### src/rtl/s2_ctrl_pkg.sv
// Shared types and defaults for the s2 byte-serialiser sequencer.
package s2_ctrl_pkg;

  localparam int CNT_W = 4;

  typedef enum logic [2:0] {
    S_IDLE = 3'd0,
    S_LOAD = 3'd1,
    S_SEL0 = 3'd2,
    S_OUT0 = 3'd3,
    S_SEL1 = 3'd4,
    S_OUT1 = 3'd5,
    S_DONE = 3'd6
  } state_t;

endpackage

### src/rtl/s2_word_cnt.sv
// Word counter: cleared when a burst starts, bumped per emitted word.
module s2_word_cnt #(
  parameter int W = 4
) (
  input  logic         clk,
  input  logic         reset,
  input  logic         clr,
  input  logic         inc,
  output logic [W-1:0] cnt
);

  always_ff @(posedge clk or posedge reset) begin
    if (reset) begin
      cnt <= '0;
    end else if (clr) begin
      cnt <= '0;
    end else if (inc) begin
      cnt <= cnt + 1'b1;
    end
  end

endmodule

### src/rtl/s2_seq_ctrl.sv
// Sequencer driving s2 pl/sel/plr so each 16-bit word leaves
// as two handshaked bytes.
module s2_seq_ctrl #(
  parameter int CNT_W = s2_ctrl_pkg::CNT_W
) (
  input  logic             clk,
  input  logic             reset,
  input  logic             start,
  input  logic [CNT_W-1:0] burst_len,
  input  logic             msb_first,
  input  logic             in_valid,
  output logic             in_ready,
  output logic             out_valid,
  input  logic             out_ready,
  output logic             pl,
  output logic             sel,
  output logic             plr,
  output logic             busy,
  output logic             done,
  output logic [CNT_W-1:0] word_cnt
);

  import s2_ctrl_pkg::*;

  state_t           state;
  state_t           state_n;
  logic [CNT_W-1:0] len_q;
  logic             msb_q;
  logic             cnt_clr;
  logic             cnt_inc;
  logic             last;

  assign cnt_clr = (state == S_IDLE) && start;
  assign cnt_inc = (state == S_OUT1) && out_ready;
  // length 0 means a full wrap, which the modulo compare gives for free
  assign last    = CNT_W'(word_cnt + 1'b1) == len_q;
  assign busy    = (state != S_IDLE);

  always_ff @(posedge clk or posedge reset) begin
    if (reset) begin
      state <= S_IDLE;
      len_q <= '0;
      msb_q <= 1'b0;
    end else begin
      state <= state_n;
      if (cnt_clr) begin
        len_q <= burst_len;
        msb_q <= msb_first;
      end
    end
  end

  always_comb begin
    state_n   = state;
    in_ready  = 1'b0;
    pl        = 1'b0;
    sel       = 1'b0;
    plr       = 1'b0;
    out_valid = 1'b0;
    done      = 1'b0;
    unique case (state)
      S_IDLE: begin
        if (start) state_n = S_LOAD;
      end
      S_LOAD: begin
        in_ready = 1'b1;
        pl       = in_valid;
        if (in_valid) state_n = S_SEL0;
      end
      S_SEL0: begin
        plr     = 1'b1;
        sel     = msb_q;
        state_n = S_OUT0;
      end
      S_OUT0: begin
        out_valid = 1'b1;
        sel       = msb_q;
        if (out_ready) state_n = S_SEL1;
      end
      S_SEL1: begin
        plr     = 1'b1;
        sel     = ~msb_q;
        state_n = S_OUT1;
      end
      S_OUT1: begin
        // sel held so it only moves on entry to SEL0/SEL1
        out_valid = 1'b1;
        sel       = ~msb_q;
        if (out_ready) state_n = last ? S_DONE : S_LOAD;
      end
      S_DONE: begin
        done    = 1'b1;
        state_n = S_IDLE;
      end
      default: state_n = S_IDLE;
    endcase
  end

  s2_word_cnt #(.W(CNT_W)) u_cnt (
    .clk   (clk),
    .reset (reset),
    .clr   (cnt_clr),
    .inc   (cnt_inc),
    .cnt   (word_cnt)
  );

endmodule
### config.mk
export PLATFORM = asap7
export DESIGN_NAME = s2_seq_ctrl
export DESIGN_NICKNAME = d
export VERILOG_FILES = /design/src/rtl/s2_ctrl_pkg.sv /design/src/rtl/s2_word_cnt.sv /design/src/rtl/s2_seq_ctrl.sv
export SDC_FILE = /design/constraint.sdc
export NUM_CORES = 1
export LEC_CHECK = 0
export BUFFER_PORTS_ARGS = -buffer_cell BUFx2_ASAP7_75t_R
export CORE_MARGIN = 1.5
export CORE_UTILIZATION = 46
export CORNER = BC
export CTS_BUF_LIST = BUFx16f_ASAP7_75t_R
export DETAILED_ROUTE_END_ITERATION = 10
export PLACE_DENSITY = 0.7
export SYNTH_ARGS = -nofsm -noshare
export SYNTH_HDL_FRONTEND = slang
export SYNTH_HIERARCHICAL = 1
export SYNTH_MINIMUM_KEEP_SIZE = 0
export SYNTH_SLANG_ARGS = --single-unit
### constraint.sdc
# times in ps, capacitances in fF
create_clock -name clk -period 240 [get_ports clk]
set_input_delay 24 -clock clk [delete_from_list [all_inputs] [get_ports clk]]
set_output_delay 24 -clock clk [all_outputs]
set_load 5 [all_outputs]
==> results of run 1 <==
==> state kept, by name, summed over array words and instances (netlist names) <==
signal and flops:
len_q 4, u_cnt/cnt 4, state 3, msb_q 1
==> kinds of logic (layout without fill, tap and decap cells) <==
family,after synthesis,in the layout,synth area share [%]
and+or+nand+nor,40,40,29.2
AOI/OAI and AO/OA,25,25,21.4
buffers and inverters,17,40,8.07
DFF,12,12,33.6
xor gates and xnor gates,6,6,7.10
other,2,12,0.646
==> critical path, stage by stage (launching register included) <==
cell and delay [ps]:
DFFASRHQNx1_ASAP7_75t_R 69, INVx1_ASAP7_75t_R 19, BUFx3_ASAP7_75t_R 22, AND3x1_ASAP7_75t_R 19
AO21x1_ASAP7_75t_R 11, BUFx2_ASAP7_75t_R 19
==> cell usage after synthesis (4+ instances only) <==
master	n	area (sq um)
INVx2_ASAP7_75t_R	4	0.233
NOR2x1_ASAP7_75t_R	5	0.437
AND3x1_ASAP7_75t_R	9	0.787
AND2x2_ASAP7_75t_R	4	0.350
INVx1_ASAP7_75t_R	8	0.350
NAND2x1_ASAP7_75t_R	8	0.700
XNOR2x2_ASAP7_75t_R	4	0.642
AO21x1_ASAP7_75t_R	6	0.525
OA21x2_ASAP7_75t_R	10	1.02
OR2x2_ASAP7_75t_R	4	0.350
DFFASRHQNx1_ASAP7_75t_R	12	4.55
==> report_power, final <==
| group | internal [mW] | total [mW] | switching [mW] |
|---|---|---|---|
| Sequential | 0.112 | 0.160 | 0.0473 |
| Clock | 0.114 | 0.146 | 0.0323 |
| Combinational | 0.178 | 0.357 | 0.179 |
| Total | 0.403 | 0.662 | 0.259 |
==> worst min path at each step <==
stage	from	cells after the start	slack, ps	to
after floorplan	reset	1	19	u_cnt/cnt[0]
after CTS	reset	2	2	u_cnt/cnt[1]
after global placement	reset	2	35	u_cnt/cnt[2]
final	reset	2	2	u_cnt/cnt[1]
after detailed placement	reset	2	35	u_cnt/cnt[2]
after global routing	reset	2	1	u_cnt/cnt[1]
==> layer usage <==
layer	vias up	track usage, %	wire, um	share of wire (%)
M1	396	-	-	-
M2	512	8.98	87	37
M3	42	9.35	120	50
M4	14	2.78	21	8.8
M5	0	0.962	9	3.8
M6	0	0	0	0
M7	-	0	0	0
==> area by class of cell <==
class                           count  area [sq um]
Clock buffer                        3         0.962
Fill cell                         162          10.3
Inverter                           13         0.656
Multi-Input combinational cell     71          7.81
Sequential cell                    12          4.55
Tap cell                           38          1.11
Tie cell                           12         0.525
Timing Repair Buffer               24          1.81
==> results.md, run 1 <==
Drt:
- The number of vias per cell after detailed routing is 5.57.
- Wires add up to 238 um.
- After the first detailed-routing iteration, the DRC count stood at 33.
- The detailed router placed 964 vias in this run.
- After detailed routing, the number of remaining DRC violations is 0.
- The first-pass detailed-route iteration total is 2.
- The final antenna-violating net count is 0.
- Dividing the detail-routed wire length by the instance count gives 1.38 um.

Finish:
- The finished cells cover 17.4 sq um.
- The repair_antennas step left the layout with diodes totalling 0.
- The synthesis-to-layout area growth is 28.6%.
- The library cells used most frequently in the layout, excluding fill and tap cells, are 20 x BUFx2_ASAP7_75t_R, 12 x DFFASRHQNx1_ASAP7_75t_R, 12 x TIEHIx1_ASAP7_75t_R.
- The non-filler instance count after layout is 173.
- The library cell used most frequently in the layout, excluding fill and tap cells, is BUFx2_ASAP7_75t_R.
- Of the cells placed in the final design, the portion with a size suffix greater than 1 is 46.7%.
- The net count reported at finish is 147.
- The final core utilization is 62.9%.

Setup path:
- The critical path endpoint is sel.
- The largest driver fanout on the critical path is 10.
- The arrival time of the worst setup path is 190 ps.
- The worst register-to-register path begins at state[1].
- The first element of the critical path is state[2].
- The worst setup path is captured at an output port.
- The critical setup path kind is register to output port.
- The worst register-to-register path ends at state[2].
- The number of cells on the worst reg-to-reg path is 5.
- The worst register-to-register path has a setup slack of 43 ps.
- The required arrival time at the worst endpoint is 216 ps.
- The kind of start point of the critical path is a register.

Floorplan:
- The number of placement rows is 19.
- The standard cell core area is 27.7 sq um.
- The floorplan step defined a die boundary enclosing 71.0 sq um.
- For this design the top-level I/O count stands at 21.
- Measured along the x axis, the die boundary spans 8.43 um.
- The starting density of the core is 48.9%.
- The height of the die is 8.43 um.

Placed design:
- OpenSTA, run right after detailed placement, puts the worst setup slack at 46.2 ps.
- The half-perimeter wire length of the detailed placement result is 202 um.
- At the end of routability-driven placement, the weighted congestion stood at 0.499.
- The placement-stage cell area is 16.5 sq um.
- Buffers placed on the I/O ports in this run total 20.
- The count of placed standard cells including taps is 170.

STA:
- The slew at the pin with the worst max-slew slack is 77.2 ps.
- The final critical-path setup slack is 26.1 ps.
- Setup total negative slack on the finished layout was measured at 0 ps.
- The remaining max-slew budget at the tightest pin is 75.9%.
- The setup violation total in the final timing report is 0.
- For this run, the top clock speed supported by timing is 4.67 GHz.
- The number of hold-slack violations in the final timing report is 0.
- On the final layout, the worst hold slack is 1.71 ps.
- Setup repair after global routing left no endpoint under its margin.
- For the final database, setup skew stands at 0.827 ps.
- After layout, the worst path uses 89.1% of the clock period.
- The shortest period the worst path allows is 214 ps.
- The number of max-slew violations in the final report is 0.

Pwr:
- The worst-case IR drop observed on VDD is 16.1 mV.
- The final total power is 0.662 mW.
- The cell area power density is 38,000 nW/um^2.
- For this design the static power due to leakage is 9.76 nW.

Logic synthesis:
- During synthesis, Yosys emitted a total of 33 warnings.
- The cell count after synthesis came out at 102.
- The register bit count reported by yosys is 12.
- Sequential elements use 33.6% of the synthesized area.
- The netlist area before placement is 13.5 sq um.
- Among all flip-flop cells after synthesis, the most frequent one is DFFASRHQNx1_ASAP7_75t_R.
- The average cell area after synthesis is 0.133 sq um.
- For this run, asynchronously set or reset flops after synthesis account for 100%.
- After synthesis, the netlist uses 32 different library cells.

Clock tree:
- For the worst-skew pair, the clock arrives at the later sink with an insertion delay of 27 ps.
- The number of cells upsized or downsized after cts is 0.
- Clock-pin slew was measured on the worst setup and hold paths at 6 ps.
- The clock tree buffer depth is 2.
- The tree built by TritonCTS fans out to 12 sinks.
- Buffers inserted to repair hold after CTS numbered 0.
- The root buffer cell is BUFx16f_ASAP7_75t_R.
- Buffers added to address setup during post-CTS repair amount to 0.
- The number of H-tree levels is 1.
- TritonCTS built the clock tree.
- The number of buffers inserted during clock tree synthesis is 3.

Global route:
- Summed over all layers, the global routing overflow is 0.
- The pin count of the biggest net entering global routing is 11.
- The first global-routing pass estimated 404 um of wire.
- The via count of the first global-routing pass is 895.
- Across every metal layer, demand over resource in global routing totals 4.52%.

Run status:
- The run finished with clean final reports.

Job:
- Across the run, the number of max-cap violations was 0.

Min path:
- The kind of path behind the tightest hold check is input port to asynchronous set/reset pin.
No activity file was read; power rests on OpenSTA's default activity.
==> run 2, diff against run 1 <==
--- a/config.mk
+++ b/config.mk
@@ -9,9 +9,9 @@
 export CORE_MARGIN = 1.5
 export CORE_UTILIZATION = 46
 export CORNER = BC
-export CTS_BUF_LIST = BUFx16f_ASAP7_75t_R
+export CTS_BUF_LIST = BUFx8_ASAP7_75t_R
 export DETAILED_ROUTE_END_ITERATION = 10
-export PLACE_DENSITY = 0.7
+export PLACE_DENSITY = 0.75
 export SYNTH_ARGS = -nofsm -noshare
 export SYNTH_HDL_FRONTEND = slang
 export SYNTH_HIERARCHICAL = 1
==> results.md, run 2 (synthesis gave the netlist of run 1 again) <==
Run status:
- The run finished with clean final reports.

STA:
- Based on the critical path, the design can be clocked at up to 4.52 GHz.
- Setup violations remaining at the end of the flow were counted as 0.
- Between clock sinks in the finished design, the worst skew comes to 0.648 ps.
- The shortest period the worst path allows is 221 ps.
- Setup total negative slack on the finished layout was measured at 0 ps.
- The number of max-slew violations in the final report came to 0.
- For the pin with the worst max-slew slack, the measured transition is 79.8 ps.
- The part of the cycle the worst path needs is 92.2%.
- The number of hold-slack violations in the final timing report is 0.
- Setup repair after global routing left no endpoint under its margin.
- The worst pin sits at a relative slew slack of 75.1%.

Drt:
- The number of vias per cell after detailed routing is 5.82.
- For this run, the detailed router's first-pass iteration total came to 2.
- The detail route stage leaves a number of antenna-violating nets equal to 0.
- The wire length per cell after detailed routing is 1.45 um.
- The routed wire length is 252 um.
- For this block, the initial DRC count from the detailed router was 18.
- The count of unresolved DRC violations after routing is 0.
- The overall via count from detail_route is 1,013.

Placed design:
- The wire-length estimate of the detail-placed layout is 203 um.
- Port buffering added 20 buffers.
- Routability-driven placement finished with a final weighted congestion of 0.498.

Finish:
- The library cell used most frequently in the layout, excluding fill and tap cells, is BUFx2_ASAP7_75t_R.
- The layout has 171 filler cells.
- At the end of the flow, the number of nets in the layout was 148.
- The synthesis-to-layout area growth is 25.9%.
- Of the cells placed in the final design, the portion with a size suffix greater than 1 is 47.1%.
- The antenna diode count is 0.
- The largest registers in the layout are len_q (4), u_cnt/cnt (4), state (3).
- In the layout the commonest cells are 21 x BUFx2_ASAP7_75t_R, 12 x DFFASRHQNx1_ASAP7_75t_R, 12 x TIEHIx1_ASAP7_75t_R.

Pwr:
- The portion of total power attributed to combinational logic is 59.7%.
- Across the VDD grid, the largest voltage drop is 13.9 mV.
- Summed over all cells, the static leakage comes to 9.28 nW.
- The design internal power is 0.346 mW.
- The clock network fraction of total power is 13.6%.
- Summed over all nets, the switching power comes to 0.253 mW.
- The final total power is 0.600 mW.
- The net switching share of the total power is 42.3%.
- Registers are responsible for 26.7% of the overall power.
- For this design the ratio of total power to cell area is 35,200 nW/um^2.

Global route:
- The via count of the first global-routing pass is 965.
- Global routing finished with a remaining overflow of 0.
- The first-pass GRT wire length is 420 um.
- Entering global routing, the biggest net connects 12 pins.
- The global-route usage over all layers is 4.65%.

Min path:
- The worst hold path belongs to the class input port to asynchronous set/reset pin.

Setup path:
- The critical path is of the register to output port type.
- STA puts the critical path data required time at 216 ps.
- The worst setup path is captured at an output port.
- Along the worst path, the maximum fanout reaches 10.
- STA puts the critical path data arrival time at 197 ps.
- The kind of start point of the critical path is a register.

Floorplan:
- The total I/O pin count is 21.
- The initialized floorplan defines 19 standard-cell rows.
- Measured along the y axis, the die boundary spans 8.43 um.
- The starting density of the core is 48.9%.
- The standard cell core area is 27.7 sq um.
- The floorplan step set the die width to 8.43 um.
- The full die area is 71.0 sq um.

Clock tree:
- The clock tree buffer depth is 2.
- The number of gates resized after CTS was 0.
- The number of H-tree levels is 1.
- The TritonCTS clock tree is built.
- Clock tree synthesis inserted a total of 3 buffers.
- The worst-skew pair later-pin latency is 32 ps.
- After clock tree synthesis, the clock-pin slew on the worst setup and hold paths is 9 ps.
- For this design, the sink count on the clock tree is 12.
- The setup fix buffers added after clock tree synthesis is 0.
- The tree is rooted in a BUFx8_ASAP7_75t_R.

Job:
- The number of max-capacitance violations reported is 0.
## run 2: worst paths after layout
kind	from	to	slack, ps	depth (start not counted)
hold / removal	reset	u_cnt/cnt[1]	6	3
setup / recovery	state[2]	sel	19	5
hold reg to reg	len_q[3]	len_q[3]	51	2
min in group clk	burst_len[3]	len_q[3]	6	2
setup reg to reg	state[1]	u_cnt/cnt[3]	40	5
max in group asynchronous	reset	len_q[1]	213	3
## run 2: per-layer routing
| metal | vias to the layer above | GRT usage, % | routed length [um] |
|---|---|---|---|
| M1 | 398 | - | - |
| M2 | 544 | 9.67 | 88 |
| M3 | 56 | 9.35 | 126 |
| M4 | 15 | 1.89 | 25 |
| M5 | 0 | 1.86 | 12 |
| M6 | 0 | 0 | 0 |
| M7 | - | 0 | 0 |
## run 2: power groups by stage
| stage | clock, mW | combinational (mW) | sequential [mW] |
|---|---|---|---|
| finish | 0.0815 | 0.358 | 0.160 |
| global route | 0.0851 | 0.371 | 0.162 |
| CTS | 0.0828 | 0.360 | 0.160 |
| detailed placement | 0 | 0.358 | 0.161 |
| global placement | 0 | 0.354 | 0.161 |
| floorplan | 0 | 0.321 | 0.145 |
## run 2: through the flow
step	worst slack (ps)	hold slack [ps]	cells	area [sq um]	utilization, %
after global routing	14.6	5.39	174	17.1	61.6
after floorplan	36.8	19.3	112	14.0	-
after global placement	46.1	34.6	170	16.5	59.4
after detailed placement	42.2	34.6	170	16.5	59.4
final	18.7	6.15	174	17.1	61.6
after CTS	20.5	6.12	174	17.1	61.6
## run 2: cell type report
type                       count  area [sq um]  area share [%]
timing repair buffer          25          1.88            11.0
clock buffer                   3         0.525            3.08
tap                           38          1.11            6.50
sequential                    12          4.55            26.7
multi-input combinational     71          7.81            45.8
tie                           12         0.525            3.08
inverter                      13         0.656            3.85
## run 2: worst max-delay path, cell delays in order (launching register included)
cell,delay [ps]
DFFASRHQNx1_ASAP7_75t_R,70
INVx1_ASAP7_75t_R,19
BUFx3_ASAP7_75t_R,22
AND3x1_ASAP7_75t_R,19
AO21x1_ASAP7_75t_R,12
BUFx2_ASAP7_75t_R,19
## run 2: repair_timing
item,CTS,global route
hold buffers,1,0
hold endpoints to repair,4,0
setup endpoints to repair,0,0
==> run 3, diff against run 2 <==
--- a/config.mk
+++ b/config.mk
@@ -5,7 +5,7 @@
 export SDC_FILE = /design/constraint.sdc
 export NUM_CORES = 1
 export LEC_CHECK = 0
-export BUFFER_PORTS_ARGS = -buffer_cell BUFx2_ASAP7_75t_R
+export BUFFER_PORTS_ARGS = -buffer_cell BUFx4_ASAP7_75t_R
 export CORE_MARGIN = 1.5
 export CORE_UTILIZATION = 46
 export CORNER = BC
==> results.md, run 3 (synthesis gave the netlist of run 1 again) <==
Drt:
- The first TritonRoute pass finished after 2 iterations.
- In this run the remaining antenna-violating nets after routing total 0.
- The first-iteration detailed-routing DRC count is 46.
- The total routed wire length on the M2 layer is 88 um.
- Dividing the detail-routed via count by the number of cells gives 5.66.
- After detailed routing, the average wire length per cell comes to 1.40 um.
- The sum of M4 wire segment lengths after detailed routing is 21 um.
- The overall via count from detail_route is 984.
- Wires add up to 243 um.
- The total length of routed M3 wires is 122 um.
- The count of unresolved DRC violations after routing is 0.

Clock tree:
- The number of gates resized after CTS was 0.
- CTS built an H-tree with a depth of 1.
- Buffers added to address setup during post-CTS repair amount to 0.
- The number of buffers inserted during clock tree synthesis is 3.
- The TritonCTS sink count is 12.
- After clock tree synthesis, the flow added hold-fix buffers numbering 1.
- The cell sitting at the root of the clock tree is a BUFx8_ASAP7_75t_R.
- The clock tree buffer depth is 2.
- Clock-pin slew was measured on the worst setup and hold paths at 9 ps.
- The later pin in the worst-skew pair is clocked with a latency of 32 ps.
- The TritonCTS clock tree is built.

Run status:
- The flow ran to the end, and the final reports show no timing, DRC or antenna violations.

Job:
- Max-cap violations in this run came to 0.

Setup path:
- For flop-to-flop paths, the worst setup slack is 38 ps.
- The number of cells on the worst reg-to-reg path is 5.
- STA puts the critical path data required time at 216 ps.
- The kind of start point of the critical path is a register.
- Of all nets on the critical path, the largest fanout is 10.
- The critical path is of the register to output port type.
- Data on the critical path arrives at its endpoint at 197 ps.
- The type of destination of the critical path is an output port.

Pwr:
- Cell internal power was estimated by the tool at 0.365 mW.
- The analysis attributes to cell leakage a power of 9.94 nW.
- Power spread over the standard cell area amounts to 35,000 nW/um^2.
- The portion of total power attributed to combinational logic is 60.9%.
- The net switching power is 0.252 mW.
- The final total power is 0.617 mW.
- The net switching share of the total power is 40.8%.
- The fraction of power consumed by sequential logic is 26.0%.
- The largest vdd supply drop is 11.6 mV.
- The clock network burns 13.2% of the power.

Floorplan:
- For this configuration, the core starts out at a cell density of 48.9%.
- The total I/O pin count is 21.
- In this run the horizontal extent of the chip is 8.43 um.
- The number of placement rows is 19.
- The floorplan step defined a core boundary enclosing 27.7 sq um.
- The height of the die is 8.43 um.
- The full die area is 71.0 sq um.

Global route:
- The first global-routing pass estimated 407 um of wire.
- The via count of the first global-routing pass is 953.
- The total congestion overflow after global routing is 0.
- The pin count of the biggest net entering global routing is 12.
- The global-route usage over all layers is 4.43%.

STA:
- The total negative slack for setup checks is 0 ps.
- The slew at the pin with the worst max-slew slack is 80.3 ps.
- Headroom to the max-slew limit came out at 74.9%.
- The part of the cycle the worst path needs is 92.0%.
- On the final layout, the worst clock skew is 0.657 ps.
- Setup violations remaining at the end of the flow were counted as 0.
- The shortest period the worst path allows is 221 ps.
- Setup repair after global routing left no endpoint under its margin.
- The number of max-slew violations in the final report came to 0.
- The number of hold-slack violations in the final timing report is 0.
- The worst hold slack across all endpoints is 10.7 ps.
- In the post-route analysis, the smallest setup slack over all paths is 19.1 ps.
- Static timing analysis puts the maximum clock frequency at 4.53 GHz.

Placed design:
- The quantity of I/O buffers inserted on ports is 20.
- OpenSTA, run right after detailed placement, puts the worst setup slack at 40.7 ps.
- The placement-stage cell area is 17.0 sq um.
- The placer congestion estimate is 0.494.
- The half-perimeter wire length of the detailed placement result is 201 um.

Finish:
- The fraction of layout instances using a drive strength above 1 is 47.1%.
- After routing the design area is 17.6 sq um.
- The net count reported at finish is 148.
- The top cell types in the final layout, fill and taps aside, are 20 x BUFx4_ASAP7_75t_R, 12 x DFFASRHQNx1_ASAP7_75t_R, 12 x TIEHIx1_ASAP7_75t_R.
- The antenna diode count is 0.
- The library cell used most frequently in the layout, excluding fill and tap cells, is BUFx4_ASAP7_75t_R.
- The synthesis-to-layout area growth is 30.2%.
- In the final layout, the registers with the most flip-flops are len_q (4), u_cnt/cnt (4), state (3).

Min path:
- The tightest min-delay check is of the input port to asynchronous set/reset pin type.
-- run 3: final timing paths --
check / startpoint / to
worst min-delay path: reset / u_cnt/cnt[1]
worst min register to register: len_q[3] / len_q[3]
worst max-delay path: state[2] / sel
min in group clk: burst_len[2] / len_q[2]
worst max register to register: state[1] / u_cnt/cnt[3]
max in group asynchronous: reset / len_q[3]
-- run 3: metal layers --
metal	track usage, %	part of all wire [%]
M2	9.04	36
M3	9.39	50
M4	1.71	8.6
M5	1.38	4.5
M6	0	0
M7	0	0
-- run 3: power groups by stage --
stage          clock (mW)  sequential [mW]  combinational (mW)
2_1_floorplan           0            0.145               0.321
3_3_place_gp            0            0.161               0.373
3_5_place_dp            0            0.162               0.377
4_1_cts            0.0825            0.161               0.378
5_1_grt            0.0838            0.163               0.391
6_report           0.0813            0.160               0.376
-- run 3: cell type report --
class	count	area, sq um
well taps	38	1.11
flip-flops and latches	12	4.55
fillers	166	10.1
clock buffers	3	0.525
inverters	13	0.656
repair buffers	25	2.46
multi-input cells	71	7.81
tie cells	12	0.525
-- run 3: critical path, stage by stage, from the launching register on --
cell and delay (ps):
DFFASRHQNx1_ASAP7_75t_R 70, INVx1_ASAP7_75t_R 19, BUFx3_ASAP7_75t_R 22, AND3x1_ASAP7_75t_R 19, AO21x1_ASAP7_75t_R 12, BUFx4_ASAP7_75t_R 21
-- run 3: per-stage QoR --
step | std cells | util [%]
2_1_floorplan | 112 | -
3_3_place_gp | 170 | 61.5
3_5_place_dp | 170 | 61.5
4_1_cts | 174 | 63.7
5_1_grt | 174 | 63.7
6_report | 174 | 63.7
